File: src/rtl/pwm_peripheral_if.sv
`default_nettype none
// ============================================================================
//  Module   : pwm_peripheral_if
//  Purpose  : Bundles the SPI-register-file configuration bytes feeding the
//             PWM peripheral together with its pin-drive outputs.
//  Signals  : en_reg_out_7_0 / en_reg_out_15_8   output enables (SPI addr 0/1)
//             en_reg_pwm_7_0 / en_reg_pwm_15_8   PWM mode select (SPI addr 2/3)
//             pwm_duty_cycle                     duty in 1/256 steps (addr 4)
//             out                                registered pin drive
//             period_start                       pulse on first clk of period
//  Modports : master - register file side (drives config, observes pins)
//             slave  - PWM peripheral side
//  Revision : 1.0 - initial release
// ============================================================================
interface pwm_peripheral_if;
  logic [7:0]  en_reg_out_7_0;
  logic [7:0]  en_reg_out_15_8;
  logic [7:0]  en_reg_pwm_7_0;
  logic [7:0]  en_reg_pwm_15_8;
  logic [7:0]  pwm_duty_cycle;
  logic [15:0] out;
  logic        period_start;

  modport master (
    output en_reg_out_7_0, en_reg_out_15_8,
    output en_reg_pwm_7_0, en_reg_pwm_15_8,
    output pwm_duty_cycle,
    input  out, period_start
  );

  modport slave (
    input  en_reg_out_7_0, en_reg_out_15_8,
    input  en_reg_pwm_7_0, en_reg_pwm_15_8,
    input  pwm_duty_cycle,
    output out, period_start
  );
endinterface
`default_nettype wire

File: src/rtl/pwm_peripheral.sv
`default_nettype none
// ============================================================================
//  Module   : pwm_peripheral
//  Purpose  : Drives 16 output pins, each forced low, forced high, or driven
//             by one shared PWM waveform. The waveform comes from a prescaler
//             (PRESCALE clks per step) and an 8-bit period counter, giving a
//             period of 256*PRESCALE clks. The duty cycle is shadowed at each
//             period boundary so mid-period writes never produce runt pulses.
//  Ports    : clk    - system clock, rising edge
//             rst_n  - asynchronous active-low reset
//             bus    - pwm_peripheral_if.slave (config bytes in, pins out)
//  Revision : 1.0 - initial release
// ============================================================================
module pwm_peripheral #(
  parameter int PRESCALE = 13
) (
  input wire              clk,
  input wire              rst_n,
  pwm_peripheral_if.slave bus
);

  localparam int             PRE_W   = (PRESCALE > 1) ? $clog2(PRESCALE) : 1;
  localparam logic [PRE_W-1:0] PRE_MAX = PRE_W'(PRESCALE - 1);

  logic [PRE_W-1:0] pre_cnt;
  logic [7:0]       pwm_cnt;
  logic [7:0]       duty_shadow;

  logic             tick;
  logic             boundary;
  logic [7:0]       cnt_next;
  logic [7:0]       duty_next;
  logic             lvl_next;
  logic [15:0]      en_out;
  logic [15:0]      en_pwm;
  logic [15:0]      out_next;

  always_comb begin
    tick     = (pre_cnt == PRE_MAX);
    boundary = tick && (pwm_cnt == 8'hFF);

    // Values the counter and shadow take on this edge. The pin register is
    // fed the level belonging to these, so the first clk of a new period
    // (period_start high) already shows pwm_cnt==0 with the new duty.
    cnt_next  = tick ? (pwm_cnt + 8'd1) : pwm_cnt;
    duty_next = boundary ? bus.pwm_duty_cycle : duty_shadow;

    // 0xFF is treated as full-on; otherwise the pin is high while the
    // counter is below the duty value.
    lvl_next  = (duty_next == 8'hFF) || (cnt_next < duty_next);

    en_out   = {bus.en_reg_out_15_8, bus.en_reg_out_7_0};
    en_pwm   = {bus.en_reg_pwm_15_8, bus.en_reg_pwm_7_0};
    out_next = en_out & (~en_pwm | {16{lvl_next}});
  end

  always_ff @(posedge clk or negedge rst_n) begin
    if (!rst_n) begin
      pre_cnt          <= '0;
      pwm_cnt          <= 8'h00;
      duty_shadow      <= 8'h00;
      bus.out          <= 16'h0000;
      bus.period_start <= 1'b0;
    end else begin
      pre_cnt          <= tick ? '0 : (pre_cnt + PRE_W'(1));
      pwm_cnt          <= cnt_next;
      duty_shadow      <= duty_next;
      bus.out          <= out_next;
      bus.period_start <= boundary;
    end
  end

endmodule
`default_nettype wire
File: src/flat_wrapper.sv
// flat-port wrapper written by rule: the top's interface ports become plain ports
module pwm_peripheral_flat 
#(
  parameter int PRESCALE = 13
)
  (clk, rst_n, bus_en_reg_out_7_0, bus_en_reg_out_15_8, bus_en_reg_pwm_7_0, bus_en_reg_pwm_15_8, bus_pwm_duty_cycle, bus_out, bus_period_start);
  pwm_peripheral_if bus_i ();
  input wire clk;
  input wire rst_n;
  input wire logic [$bits(bus_i.en_reg_out_7_0)-1:0] bus_en_reg_out_7_0;
  input wire logic [$bits(bus_i.en_reg_out_15_8)-1:0] bus_en_reg_out_15_8;
  input wire logic [$bits(bus_i.en_reg_pwm_7_0)-1:0] bus_en_reg_pwm_7_0;
  input wire logic [$bits(bus_i.en_reg_pwm_15_8)-1:0] bus_en_reg_pwm_15_8;
  input wire logic [$bits(bus_i.pwm_duty_cycle)-1:0] bus_pwm_duty_cycle;
  output wire logic [$bits(bus_i.out)-1:0] bus_out;
  output wire logic [$bits(bus_i.period_start)-1:0] bus_period_start;
  assign bus_i.en_reg_out_7_0 = bus_en_reg_out_7_0;
  assign bus_i.en_reg_out_15_8 = bus_en_reg_out_15_8;
  assign bus_i.en_reg_pwm_7_0 = bus_en_reg_pwm_7_0;
  assign bus_i.en_reg_pwm_15_8 = bus_en_reg_pwm_15_8;
  assign bus_i.pwm_duty_cycle = bus_pwm_duty_cycle;
  assign bus_out = bus_i.out;
  assign bus_period_start = bus_i.period_start;
  pwm_peripheral #(.PRESCALE(PRESCALE)) u_core (.clk(clk), .rst_n(rst_n), .bus(bus_i));
endmodule
File: config.mk
export PLATFORM = ihp-sg13g2
export DESIGN_NAME = pwm_peripheral_flat
export DESIGN_NICKNAME = d
export VERILOG_FILES = /design/src/rtl/pwm_peripheral_if.sv /design/src/rtl/pwm_peripheral.sv /design/src/flat_wrapper.sv
export SDC_FILE = /design/constraint.sdc
export NUM_CORES = 1
export LEC_CHECK = 0
export BUFFER_PORTS_ARGS = -buffer_cell sg13g2_buf_2
export CAP_MARGIN = 20
export CORE_MARGIN = 30
export CORE_UTILIZATION = 40
export CTS_CLUSTER_SIZE = 4
export DETAILED_ROUTE_END_ITERATION = 8
export GPL_TIMING_DRIVEN = 0
export PLACE_DENSITY_LB_ADDON = 0.12
export RECOVER_POWER = 50
export SYNTH_ARGS = -nofsm -noshare
export SYNTH_HDL_FRONTEND = slang
export SYNTH_SLANG_ARGS = --single-unit
File: constraint.sdc
create_clock -name clk -period 2.7 [get_ports clk]
set_clock_uncertainty 0.15 [all_clocks]
set_input_delay 0.54 -clock clk [delete_from_list [all_inputs] [get_ports clk]]
set_output_delay 0.54 -clock clk [all_outputs]
set_load 0.02 [all_outputs]
# == Word level (Yosys, flattened, before mapping) ==
# Cells that the tools add are included.
# op_classes
add_sub_neg,2
multipliers,0
div,0
magnitude_cmp,1
eq_ne,3
n_shift,0
muxes,3
n_bitwise,3
reduce_logical,2
# op_table
op,n
$and A16 B16 Y16,1
$eq A8 B8 Y1 const B,2
$mux W8,2
$not A16 Y16,1
$or A16 B16 Y16,1
$add A8 B1 Y8 const B,1
$lt A8 B8 Y1,1
$add A4 B1 Y4 const B,1
$eq A4 B4 Y1 const B,1
$mux W4,1
$logic_and A1 B1 Y1,1
$logic_or A1 B1 Y1,1
# word_totals
register_bits,37
latch_bits,0
mem_bits_rw,0
mem_bits_ro,0
in_bits,42
output_inout_bits,17
word_cells,19
n_memories,0

# == Longest topological paths before layout ==
# Gate-level depths: netlist of run 1.
# depth
depth_word,7
ltp_mapped,12
mapped_depth_nobuf,8

# == Worst setup path after synthesis of run 1 ==
# No wires, ideal clock.
# synth_path
path_kind,register to register
from,register u_core.pwm_cnt[6]
to,register u_core.bus.out[10] (netlist name)
setup_ns,0.117
arrival_ns,1.402
required_time_ns,2.433
slack_ns,1.031
stages_incl_launch_ff,12
n_path_buf,4
synth_period_minus_slack_ns,1.669
path_cell_list,dfrbpq_1 buf_8 and4_1 and4_1 buf_8 mux2_2 o21ai_1 nand3_1 a22oi_1 buf_4 buf_8 a21o_1
# synth_via
elab_chain_cells,7
word_cells_on_any_way,10
cone_classes,1 x add/sub; 1 x order compare; 2 x eq/ne; 2 x mux; 2 x bitwise; 2 x reduce/logical
# synth_rtl
element,line_no,text
from (decl),pwm_peripheral.sv:26,logic [7:0] pwm_cnt;
from (signal assigned),pwm_peripheral.sv:66,pwm_cnt <= cnt_next;
branches (longest 4 deep; another with $add A8 B1 Y8),--,
$logic_or A1 B1 Y1 *,pwm_peripheral.sv:50,lvl_next = (duty_next == 8'hFF) || (cnt_next < duty_next);
$or A16 B16 Y16 *,pwm_peripheral.sv:54,out_next = en_out & (~en_pwm | {16{lvl_next}});
$and A16 B16 Y16 *,pwm_peripheral.sv:54,
named net u_core.out_next[10],pwm_peripheral.sv:36,logic [15:0] out_next;
# Mark *: on every way through the listed nets, which the timed path passes.

# == Worst setup path in the final report of run 1 ==
# layout_path
from,register u_core.pwm_cnt[6]
to,register u_core.bus.out[13] (netlist name)
# layout_via
elab_chain_cells,7
word_cells_on_any_way,10
cone_classes,1 x add/sub; 1 x order compare; 2 x eq/ne; 2 x mux; 2 x bitwise; 2 x reduce/logical
# layout_rtl
element,line_no,text
$eq A8 B8 Y1 *,pwm_peripheral.sv:40,boundary = tick && (pwm_cnt == 8'hFF);
$logic_and A1 B1 Y1 *,pwm_peripheral.sv:40,
named net u_core.boundary,pwm_peripheral.sv:30,logic boundary;
$mux W8 *,pwm_peripheral.sv:46,duty_next = boundary ? bus.pwm_duty_cycle : duty_shadow;
$lt A8 B8 Y1 / $eq A8 B8 Y1 (equally long branches),pwm_peripheral.sv:50,
$logic_or A1 B1 Y1 *,pwm_peripheral.sv:50,
$or A16 B16 Y16 *,pwm_peripheral.sv:54,
$and A16 B16 Y16 *,pwm_peripheral.sv:54,
named net u_core.out_next[13],pwm_peripheral.sv:36,
# Mark *: on every way through the listed nets, which the timed path passes. The rest lies on a longest branch.

==> impl_metrics.sql, run 1 <==
INSERT INTO impl_metrics (metric_group, metric, value, unit) VALUES
('synth', 'synth_seq_area_share', '0.454', ''),
('route', 'metal4_wirelength', '140', 'um'),
('critical_path', 'worst_setup_path_end_kind', 'flop', ''),
('critical_path', 'critical_path.cell_chain', 'buf_8 -> buf_1 -> and4_1 -> and4_1 -> buf_8 -> buf_8 -> buf_1 -> nor4_1 -> a221oi_1 -> and3_1 -> buf_4 -> buf_8 -> buf_1 -> o21ai_1 -> a21o_1', ''),
('synth', 'post_synth_instance_area', '0.00400', 'mm^2'),
('place', 'dpl.cell_count', '309', ''),
('critical_path', 'required_time_at_the_endpoint_of_the_critical_path', '2670', 'ps'),
('global_route', 'first_global_vias', '2049', ''),
('layout', 'fin_cells', '321', ''),
('die', 'floorplan.core_area', '0.00977', 'mm^2'),
('cts', 'cts.sinks', '37', ''),
('die', 'die_area', '0.0256', 'mm^2'),
('cts', 'clk_pin_slew', '40', 'ps'),
('route', 'antenna_violating_nets_post_route', '0', ''),
('route', 'drt_iter0_markers', '101', ''),
('timing', 'slew-limit-headroom', '0.840', ''),
('die', 'floorplan.io_pins', '59', ''),
('synth', 'ys_ff_latch', '37', ''),
('layout', 'post_route_cells_drive_above_1_share', '0.305', ''),
('layout', 'antenna-diode-count', '0', ''),
('synth', 'ys.flop_type', 'dfrbpq_1', ''),
('global_route', 'global_route.overflow_total', '0', ''),
('global_route', 'grt_max_degree', '9', ''),
('critical_path', 'critical_path_arrival', '2340', 'ps'),
('critical_path', 'critical-path-slowest-cell', 'and4_1', ''),
('timing', 'finalHoldViolCount', '0', ''),
('route', 'drt_first_pass_iters', '4', ''),
('place', 'port_buffers', '58', ''),
('timing', 'max_freq', '0.421', 'GHz'),
('layout', 'area_delta_synth_final', '19.2', '%'),
('hold_path', 'min_path_cells', '1', ''),
('cts', 'insertion_delay', '230', 'ps'),
('cts', 'clock_tree.root_cell', 'buf_4', ''),
('route', 'wirelength', '8.99', 'mm'),
('pwr', 'vdd_ir_drop_max', '1.76', 'mV'),
('place', 'finalWeightedCongestion', '0.532', ''),
('cts', 'htree_levels', '3', ''),
('route', 'route.layer.metal2.wl', '4.88', 'mm'),
('cts', 'cts_tree', 'done', ''),
('pwr', 'pwrdens', '221', 'mW/mm^2'),
('cts', 'post-cts-setup-buffer-count', '0', ''),
('die', 'tap_cells', '0', ''),
('route', 'drt-wirelength-per-cell', '28.0', 'um'),
('die', 'start_util', '0.409', ''),
('timing', 'total_negative_setup_slacks', '0', 'ps'),
('die', 'rows', '26', ''),
('critical_path', 'worst_path_class_setup', 'reg -> reg', ''),
('synth', 'yosys_warnings', '1', ''),
('critical_path', 'cp.depth', '15', ''),
('place', 'instance_area_after_placement', '0.00462', 'mm^2'),
('synth', 'yosys.cell_types.count', '29', ''),
('synth', 'postSynthAreaPerCell', '16.9', 'um^2'),
('cts', 'numCtsBuffers', '9', ''),
('timing', 'drv_slew', '0', ''),
('place', 'place_hpwl', '6.99', 'mm'),
('timing', 'fin_hold_ws', '166', 'ps'),
('critical_path', 'worstRegToRegCells', '15', ''),
('pwr', 'static-leakage-power', '339', 'nW'),
('critical_path', 'cp-start-kind', 'flop', ''),
('critical_path', 'cpLargestDelayFamily', 'buffers and inverters', ''),
('synth', 'syn_inst', '237', ''),
('timing', 'finalSetupViolations', '0', ''),
('run', 'timing.max_cap.violations', '0', ''),
('global_route', 'track_usage', '0.0484', ''),
('layout', 'final_net_count', '362', ''),
('timing', 'drv_fanout', '0', ''),
('critical_path', 'cp_max_fo', '8', ''),
('timing', 'tightest_slew', '402', 'ps'),
('die', 'fp.dieH', '160', 'um'),
('critical_path', 'critical-path-max-stage-delay', '200', 'ps'),
('run_status', 'outcome', 'finished, final reports clean', '');
==> cells in the final DEF (no fill, tap or decap), drive strengths merged <==
cell type  count
a21oi          4
nor2b          3
o21ai         28
xnor2          4
mux2          10
nor3          21
and2           2
nor4           2
xor2           4
and3           2
a22oi          3
nand2         30
dfrbpq        37
nand3          6
nand4          4
nand2b        18
inv           16
a221oi         3
nor2           5
buf           95
a21o          19
or2            1
and4           4
==> path summary, 6_finish.rpt <==
path                                         from                 end  slack (ps)
worst max-delay path            u_core.pwm_cnt[6]  u_core.bus.out[13]         330
worst min-delay path            u_core.pre_cnt[0]   u_core.pre_cnt[1]         170
worst max register to register  u_core.pwm_cnt[6]  u_core.bus.out[13]         330
worst min register to register  u_core.pre_cnt[0]   u_core.pre_cnt[1]         170
max in group asynchronous                   rst_n   u_core.bus.out[8]        1530
min in group asynchronous                   rst_n   u_core.bus.out[4]         510
==> synth_stat cells (2+ instances only) <==
library cell / instances / area (um^2)
nor2b_2: 2 / 25.4
buf_2: 2 / 18.1
dfrbpq_1: 37 / 1810
nand4_1: 4 / 43.5
a221oi_1: 3 / 43.5
mux2_1: 3 / 54.4
inv_1: 13 / 70.8
mux2_2: 7 / 140
nand2b_1: 18 / 163
a22oi_1: 3 / 32.5
a21oi_1: 4 / 36.3
and4_1: 4 / 58.1
buf_8: 6 / 142
nand3_1: 6 / 54.4
nor4_1: 2 / 21.8
buf_4: 6 / 87.1
and2_1: 2 / 18.1
o21ai_1: 28 / 254
and3_1: 2 / 25.4
nand2_1: 30 / 218
nor3_1: 11 / 99.8
xnor2_1: 4 / 58.1
xor2_1: 4 / 58.1
nor3_2: 10 / 163
nor2_1: 5 / 36.3
a21o_1: 18 / 229
==> stage by stage <==
stage / setup WS [ps] / util / total power, W
2_1_floorplan: 1030 / - / 0.000756
3_3_place_gp: 800 / 0.463 / 0.000798
3_5_place_dp: 314 / 0.473 / 0.000802
4_1_cts: 309 / 0.488 / 0.00106
5_1_grt: 168 / 0.488 / 0.00109
6_report: 325 / 0.488 / 0.00105
==> kinds of logic (layout without fill, tap and decap cells) <==
family	after synthesis	count (layout)	synth area share
AO/OA/AOI/OAI	57	57	0.153
flip-flops	37	37	0.454
multiplexers	10	10	0.0486
AND/OR/NAND/NOR	98	98	0.237
buffers and inverters	27	111	0.0795
XOR/XNOR	8	8	0.0291
==> per-layer routing <==
metal	global-route usage	vias up	part of all wire
Metal1	-	1018	-
Metal2	0.122	853	0.54
Metal3	0.0765	25	0.44
Metal4	0	0	0.016
Metal5	0	-	0
==> layout make-up <==
type                            count  area [um^2]
Fill cell                         591         5000
Multi-Input combinational cell    173         1860
Sequential cell                    37         1810
Timing Repair Buffer               72          626
Buffer                             14          247
Clock buffer                        9          131
Inverter                           13         70.8
Clock inverter                      3         16.3
==> power by group <==
group | total, W | internal [W] | switching (W)
registers | 0.000717 | 0.000716 | 0.00000165
logic | 0.0000755 | 0.0000366 | 0.0000389
clock network | 0.000260 | 0.000125 | 0.000134
==> state kept, by name (all words and copies together) (netlist names) <==
| register | flops |
|---|---|
| u_core.bus.out | 16 |
| u_core.duty_shadow | 8 |
| u_core.pwm_cnt | 8 |
| u_core.pre_cnt | 4 |
| u_core.bus.period_start | 1 |
Note: power is estimated with default switching activity, not from simulation.
==> run 2: changes to the inputs <==
--- a/config.mk
+++ b/config.mk
@@ -9,6 +9,7 @@
 export CAP_MARGIN = 20
 export CORE_MARGIN = 30
 export CORE_UTILIZATION = 40
+export CTS_BUF_LIST = sg13g2_buf_16
 export CTS_CLUSTER_SIZE = 4
 export DETAILED_ROUTE_END_ITERATION = 8
 export GPL_TIMING_DRIVEN = 0
==> constraint.sdc (replaced) <==
create_clock -name clk -period 2.25 [get_ports clk]
set_clock_uncertainty 0.15 [all_clocks]
set_input_delay 0.45 -clock clk [delete_from_list [all_inputs] [get_ports clk]]
set_output_delay 0.45 -clock clk [all_outputs]
set_load 0.02 [all_outputs]
==> impl_metrics.sql, run 2 (synthesized netlist as in run 1, its figures left out) <==
INSERT INTO impl_metrics (metric_group, metric, value, unit) VALUES
('timing', 'tightest_slew', '267', 'ps'),
('hold_path', 'min_to', 'u_core.pre_cnt[0]', ''),
('timing', 'final_min_period_over_clock_period', '0.939', ''),
('die', 'floorplan.io_pins', '59', ''),
('hold_path', 'min_path_cells', '1', ''),
('critical_path', 'cp.buffers_inverters', '8', ''),
('cts', 'cts-hold-fix-buffers', '0', ''),
('die', 'fp.dieW', '160', 'um'),
('global_route', 'grt_max_degree', '9', ''),
('cts', 'insertion_delay', '160', 'ps'),
('timing', 'drv_slew', '0', ''),
('pwr', 'static-leakage-power', '331', 'nW'),
('route', 'drt-wirelength-per-cell', '27.9', 'um'),
('layout', 'fin_cells', '324', ''),
('cts', 'cts_tree', 'done', ''),
('place', 'port_buffers', '58', ''),
('critical_path', 'cp_max_fo', '8', ''),
('timing', 'drv_fanout', '0', ''),
('global_route', 'track_usage', '0.0481', ''),
('run_status', 'outcome', 'finished, final reports clean', ''),
('timing', 'unrepaired_setup_endpoints_after_global_routing', 'false', ''),
('place', 'instance_area_after_placement', '0.00462', 'mm^2'),
('global_route', 'global_route.overflow_total', '0', ''),
('critical_path', 'r2r_endpoint', 'u_core.bus.out[11]', ''),
('critical_path', 'critical_path.reg2reg.startpoint', 'u_core.pwm_cnt[6]', ''),
('die', 'floorplan.core_area', '0.00977', 'mm^2'),
('critical_path', 'critical_path_arrival', '2000', 'ps'),
('timing', 'max_freq', '0.473', 'GHz'),
('cts', 'clock_tree.root_cell', 'buf_16', ''),
('global_route', 'antenna_found_initial', '0', ''),
('pwr', 'vdd_ir_drop_max', '3.05', 'mV'),
('timing', 'finalHoldViolCount', '0', ''),
('place', 'place_hpwl', '6.99', 'mm'),
('run', 'timing.max_cap.violations', '0', ''),
('die', 'tap_cells', '0', ''),
('layout', 'register_area', '0.00181', 'mm^2'),
('layout', 'final_net_count', '365', ''),
('cts', 'numCtsBuffers', '9', ''),
('cts', 'clk_path_buf_depth', '2', ''),
('cts', 'cts.sinks', '37', ''),
('route', 'dr_drc_count', '0', ''),
('layout', 'mostFrequentLayoutCell', 'buf_2', ''),
('die', 'rows', '26', ''),
('global_route', 'first_global_vias', '2034', ''),
('route', 'wirelength', '9.05', 'mm'),
('place', 'dpl.cell_count', '309', ''),
('die', 'start_util', '0.409', ''),
('pwr', 'pwrdens', '349', 'mW/mm^2'),
('layout', 'layout.cells.most_common_list', 'buf_2, dfrbpq_1, nand2_1, buf_1, o21ai_1', ''),
('hold_path', 'worstHoldStart', 'u_core.pre_cnt[3]', ''),
('critical_path', 'rrSetupSlack', '140', 'ps'),
('critical_path', 'critical_path.cell_chain', 'buf_8 -> buf_4 -> and4_1 -> and4_1 -> buf_8 -> buf_8 -> buf_2 -> mux2_2 -> nor3_1 -> a22oi_1 -> buf_4 -> buf_8 -> buf_2 -> a21o_1', ''),
('layout', 'area_delta_synth_final', '26.6', '%'),
('layout', 'top_register', 'u_core.bus.out', ''),
('timing', 'finalSetupViolations', '0', ''),
('critical_path', 'critical_path.most_common_cell', 'buf_8', ''),
('critical_path', 'cpLargestDelayFamily', 'buffers and inverters', ''),
('die', 'fp.dieH', '160', 'um'),
('critical_path', 'critical-path-max-stage-delay', '210', 'ps'),
('timing', 'final_critical_delay_including_setup_and_external_delays', '2110', 'ps'),
('hold_path', 'hp-class', 'reg -> reg', ''),
('route', 'antenna_violating_nets_post_route', '0', ''),
('route', 'route.vias.total', '1866', ''),
('critical_path', 'cp-start-kind', 'flop', ''),
('critical_path', 'worstRegToRegCells', '14', ''),
('layout', 'fillerInstances', '565', ''),
('critical_path', 'critical-path-slowest-cell', 'mux2_2', ''),
('cts', 'htree_levels', '3', ''),
('critical_path', 'worst_path_class_setup', 'reg -> reg', ''),
('cts', 'clk_pin_slew', '20', 'ps'),
('pwr', 'p_total', '0.00176', 'W'),
('critical_path', 'required_time_at_the_endpoint_of_the_critical_path', '2140', 'ps'),
('route', 'drt_iter0_markers', '109', ''),
('route', 'detail_route.vias_per_cell', '5.76', ''),
('layout', 'area_used_by_multi_input_combinational_logic', '0.00187', 'mm^2'),
('layout', 'fin_area', '0.00506', 'mm^2'),
('timing', 'slew-limit-headroom', '0.893', ''),
('layout', 'post_route_cells_drive_above_1_share', '0.272', ''),
('layout', 'antenna-diode-count', '0', ''),
('die', 'die_area', '0.0256', 'mm^2'),
('layout', 'largest_register_ff_count', '16', ''),
('layout', 'largest_registers', 'u_core.bus.out (16), u_core.duty_shadow (8), u_core.pwm_cnt (8)', ''),
('critical_path', 'worst_setup_path_end_kind', 'flop', ''),
('place', 'finalWeightedCongestion', '0.532', ''),
('route', 'drt_first_pass_iters', '4', ''),
('global_route', 'global_route_wire_length_before_repair', '13.5', 'mm');
-- run 2: cell types whose count changed in the layout (fill, tap and decap cells not counted), sizes merged --
cell | previous run | this run
buf | 95 | 98
-- run 2: how the worst max path moves through the flow --
stage	startpoint	endpoint	depth (start not counted)
floorplan	u_core.pwm_cnt[6]	u_core.bus.out[10]	11
global placement	u_core.pre_cnt[2]	u_core.bus.out[10]	9
detailed placement	u_core.pwm_cnt[6]	u_core.bus.out[13]	15
CTS	u_core.pwm_cnt[6]	u_core.bus.out[11]	14
global route	u_core.pwm_cnt[6]	u_core.bus.out[11]	14
finish	u_core.pwm_cnt[6]	u_core.bus.out[11]	14
-- run 2: power breakdown --
part	total, W	switching (W)	internal (W)
Sequential	0.000865	0.00000176	0.000863
Clock	0.000810	0.000226	0.000584
Combinational	0.0000875	0.0000464	0.0000411
-- run 2: layer usage --
layer | vias to the layer above | wire (um) | track usage
Metal4 | 0 | 59 | 0
Metal1 | 1023 | - | -
Metal3 | 21 | 3930 | 0.0755
Metal5 | - | 0 | 0
Metal2 | 822 | 5050 | 0.122
-- run 2: through the flow --
step / TNS [ps] / hold WS (ps) / util / setup slack (ps)
after floorplan: 0 / 142 / - / 581
after global placement: 0 / 162 / 0.463 / 350
after detailed placement: -877 / 167 / 0.473 / -136
after CTS: 0 / 173 / 0.517 / 33.4
after global routing: 0 / 195 / 0.518 / 9.91
final: 0 / 169 / 0.518 / 137
-- run 2: area by class of cell --
cell class	count	area share
Buffer	14	0.0488
Clock inverter	3	0.00323
Sequential cell	37	0.358
Inverter	13	0.0140
Clock buffer	9	0.0807
Timing Repair Buffer	75	0.126
Multi-Input combinational cell	173	0.369
-- run 2: timing repair --
action / 4_1_cts / 5_1_grt
setup buffers: 0 / 3
pin swaps: 0 / 1
resized for setup: 3 / 3
endpoints found under the setup margin: 8 / 8
hold endpoints to repair: 0 / 0
==> run 3: changes to the inputs <==
--- a/config.mk
+++ b/config.mk
@@ -7,7 +7,7 @@
 export LEC_CHECK = 0
 export BUFFER_PORTS_ARGS = -buffer_cell sg13g2_buf_2
 export CAP_MARGIN = 20
-export CORE_MARGIN = 30
+export CORE_MARGIN = 20
 export CORE_UTILIZATION = 40
 export CTS_BUF_LIST = sg13g2_buf_16
 export CTS_CLUSTER_SIZE = 4
@@ -15,6 +15,7 @@
 export GPL_TIMING_DRIVEN = 0
 export PLACE_DENSITY_LB_ADDON = 0.12
 export RECOVER_POWER = 50
+export SETUP_SLACK_MARGIN = 0.3
 export SYNTH_ARGS = -nofsm -noshare
 export SYNTH_HDL_FRONTEND = slang
 export SYNTH_SLANG_ARGS = --single-unit
==> impl_metrics.sql, run 3 (synthesized netlist as in run 1, its figures left out) <==
INSERT INTO impl_metrics (metric_group, metric, value, unit) VALUES
('critical_path', 'critical_path.most_common_cell', 'buf_8', ''),
('timing', 'final_min_period_over_clock_period', '0.857', ''),
('layout', 'largest_registers', 'u_core.bus.out (16), u_core.duty_shadow (8), u_core.pwm_cnt (8)', ''),
('timing', 'final_critical_delay_including_setup_and_external_delays', '1930', 'ps'),
('die', 'tap_cells', '0', ''),
('critical_path', 'cp.buffers_inverters', '5', ''),
('route', 'wirelength', '8.39', 'mm'),
('die', 'die_area', '0.0196', 'mm^2'),
('pwr', 'static-leakage-power', '301', 'nW'),
('layout', 'mostFrequentLayoutCell', 'buf_2', ''),
('cts', 'htree_levels', '3', ''),
('global_route', 'first_global_vias', '2047', ''),
('global_route', 'global_route.overflow_total', '0', ''),
('timing', 'finalHoldViolCount', '0', ''),
('pwr', 'vdd_ir_drop_max', '2.65', 'mV'),
('layout', 'fillerInstances', '515', ''),
('cts', 'cts-hold-fix-buffers', '0', ''),
('die', 'fp.dieW', '140', 'um'),
('die', 'rows', '25', ''),
('critical_path', 'critical_path.reg2reg.startpoint', 'u_core.pre_cnt[1]', ''),
('timing', 'fin_hold_ws', '165', 'ps'),
('global_route', 'grt_max_degree', '9', ''),
('layout', 'layout.cells.most_common_list', 'buf_2, dfrbpq_1, buf_1', ''),
('timing', 'drv_fanout', '0', ''),
('timing', 'unrepaired_setup_endpoints_after_global_routing', 'true', ''),
('layout', 'post_route_cells_drive_above_1_share', '0.281', ''),
('critical_path', 'critical_path.cell_chain', 'nor2b_1 -> and4_1 -> buf_8 -> buf_2 -> mux2_2 -> a21o_2 -> nand3_1 -> a22oi_1 -> buf_4 -> buf_8 -> buf_16 -> a21o_1', ''),
('layout', 'area_delta_synth_final', '31.7', '%'),
('route', 'dr_drc_count', '0', ''),
('route', 'drt_first_pass_iters', '4', ''),
('timing', 'max_freq', '0.519', 'GHz'),
('run', 'timing.max_cap.violations', '0', ''),
('route', 'antenna_violating_nets_post_route', '0', ''),
('critical_path', 'cp_max_fo', '8', ''),
('critical_path', 'rrSetupSlack', '320', 'ps'),
('hold_path', 'min_to', 'u_core.pre_cnt[1]', ''),
('route', 'drt-wirelength-per-cell', '25.1', 'um'),
('cts', 'cts.sinks', '37', ''),
('timing', 'finalSetupViolations', '0', ''),
('critical_path', 'worstRegToRegCells', '12', ''),
('critical_path', 'worst_setup_path_end_kind', 'flop', ''),
('place', 'finalWeightedCongestion', '0.534', ''),
('layout', 'final_net_count', '375', ''),
('place', 'port_buffers', '58', ''),
('timing', 'tightest_slew', '247', 'ps'),
('critical_path', 'critical-path-max-stage-delay', '230', 'ps'),
('critical_path', 'cpLargestDelayFamily', 'simple AND/OR/NAND/NOR gates', ''),
('layout', 'area_used_by_multi_input_combinational_logic', '0.00187', 'mm^2'),
('die', 'floorplan.core_area', '0.00939', 'mm^2'),
('route', 'drt_iter0_markers', '90', ''),
('cts', 'clk_path_buf_depth', '2', ''),
('cts', 'numCtsBuffers', '9', ''),
('pwr', 'pwrdens', '335', 'mW/mm^2'),
('cts', 'clock_tree.root_cell', 'buf_16', ''),
('critical_path', 'cp-start-kind', 'flop', ''),
('layout', 'top_register', 'u_core.bus.out', ''),
('critical_path', 'critical-path-slowest-cell', 'dfrbpq_1', ''),
('critical_path', 'critical_path_arrival', '1820', 'ps'),
('place', 'place_hpwl', '6.26', 'mm'),
('die', 'floorplan.io_pins', '59', ''),
('timing', 'slew-limit-headroom', '0.902', ''),
('cts', 'clk_pin_slew', '20', 'ps'),
('layout', 'register_area', '0.00181', 'mm^2'),
('route', 'route.vias.total', '1954', ''),
('cts', 'cts_tree', 'done', ''),
('critical_path', 'required_time_at_the_endpoint_of_the_critical_path', '2140', 'ps'),
('run_status', 'outcome', 'finished, final reports clean', ''),
('global_route', 'track_usage', '0.0597', ''),
('layout', 'fin_util', '0.560', ''),
('critical_path', 'worst_path_class_setup', 'reg -> reg', ''),
('layout', 'largest_register_ff_count', '16', ''),
('global_route', 'antenna_found_initial', '0', ''),
('hold_path', 'min_path_cells', '1', ''),
('timing', 'drv_slew', '0', ''),
('die', 'start_util', '0.426', ''),
('global_route', 'global_route_wire_length_before_repair', '12.8', 'mm'),
('critical_path', 'r2r_endpoint', 'u_core.bus.out[10]', ''),
('cts', 'insertion_delay', '160', 'ps'),
('hold_path', 'hp-class', 'reg -> reg', ''),
('die', 'fp.dieH', '140', 'um'),
('layout', 'antenna-diode-count', '0', ''),
('route', 'detail_route.vias_per_cell', '5.85', ''),
('hold_path', 'worstHoldStart', 'u_core.pre_cnt[0]', '');
## run 3: worst reg2reg max path, delay by kind of cell, from the launching register on
family / cells / stage delay (ps)
AOI/OAI and AO/OA: 3 / 330
buffers and inverters: 5 / 420
DFF: 1 / 230
muxes: 1 / 180
and+or+nand+nor: 3 / 500
## run 3: worst max-delay path by stage
stage / start / end / slack (ps) / cells after the start
floorplan: u_core.pwm_cnt[6] / u_core.bus.out[10] / 580 / 11
global placement: u_core.pre_cnt[3] / u_core.bus.out[10] / 400 / 9
detailed placement: u_core.pwm_cnt[6] / u_core.bus.out[10] / -60 / 15
CTS: u_core.pwm_cnt[6] / u_core.bus.out[10] / 320 / 14
global route: u_core.pre_cnt[1] / u_core.bus.out[14] / 160 / 11
finish: u_core.pre_cnt[1] / u_core.bus.out[10] / 320 / 12
## run 3: metrics by stage
stage | power (W) | TNS, ps | worst slack [ps] | cells | cell area [um^2]
6_report | 0.00176 | 0 | 322 | 334 | 5260
5_1_grt | 0.00181 | 0 | 158 | 334 | 5260
4_1_cts | 0.00178 | 0 | 322 | 325 | 5190
3_5_place_dp | 0.000960 | -353 | -55.0 | 308 | 4620
3_3_place_gp | 0.000956 | 0 | 399 | 295 | 4520
2_1_floorplan | 0.000908 | 0 | 581 | 237 | 4000
## run 3: repair_timing
action	CTS	global route
endpoints found under the setup margin	16	14
setup buffers	5	9
pin swaps	5	4
resized for setup	20	3
## run 3: area by class of cell
class | count | share of cell area
plain buffers | 14 | 0.0486
inverters | 13 | 0.0134
clock inverters | 3 | 0.00310
clock buffers | 9 | 0.0776
repair buffers | 85 | 0.158
flip-flops and latches | 37 | 0.344
multi-input cells | 173 | 0.355
## run 3: report_power, final
group	internal [W]	switching [W]	total, W
registers	0.000863	0.00000184	0.000865
logic	0.0000408	0.0000452	0.0000861
clock network	0.000584	0.000230	0.000814
total	0.00149	0.000277	0.00176
## run 3: per-layer routing
| metal | wire length (um) | part of all wire | vias to the layer above | global-route usage |
|---|---|---|---|---|
| Metal2 | 4460 | 0.53 | 885 | 0.147 |
| Metal3 | 3840 | 0.46 | 19 | 0.0977 |
| Metal5 | 0 | 0 | - | 0 |
| Metal1 | - | - | 1050 | - |
| Metal4 | 96 | 0.011 | 0 | 0 |
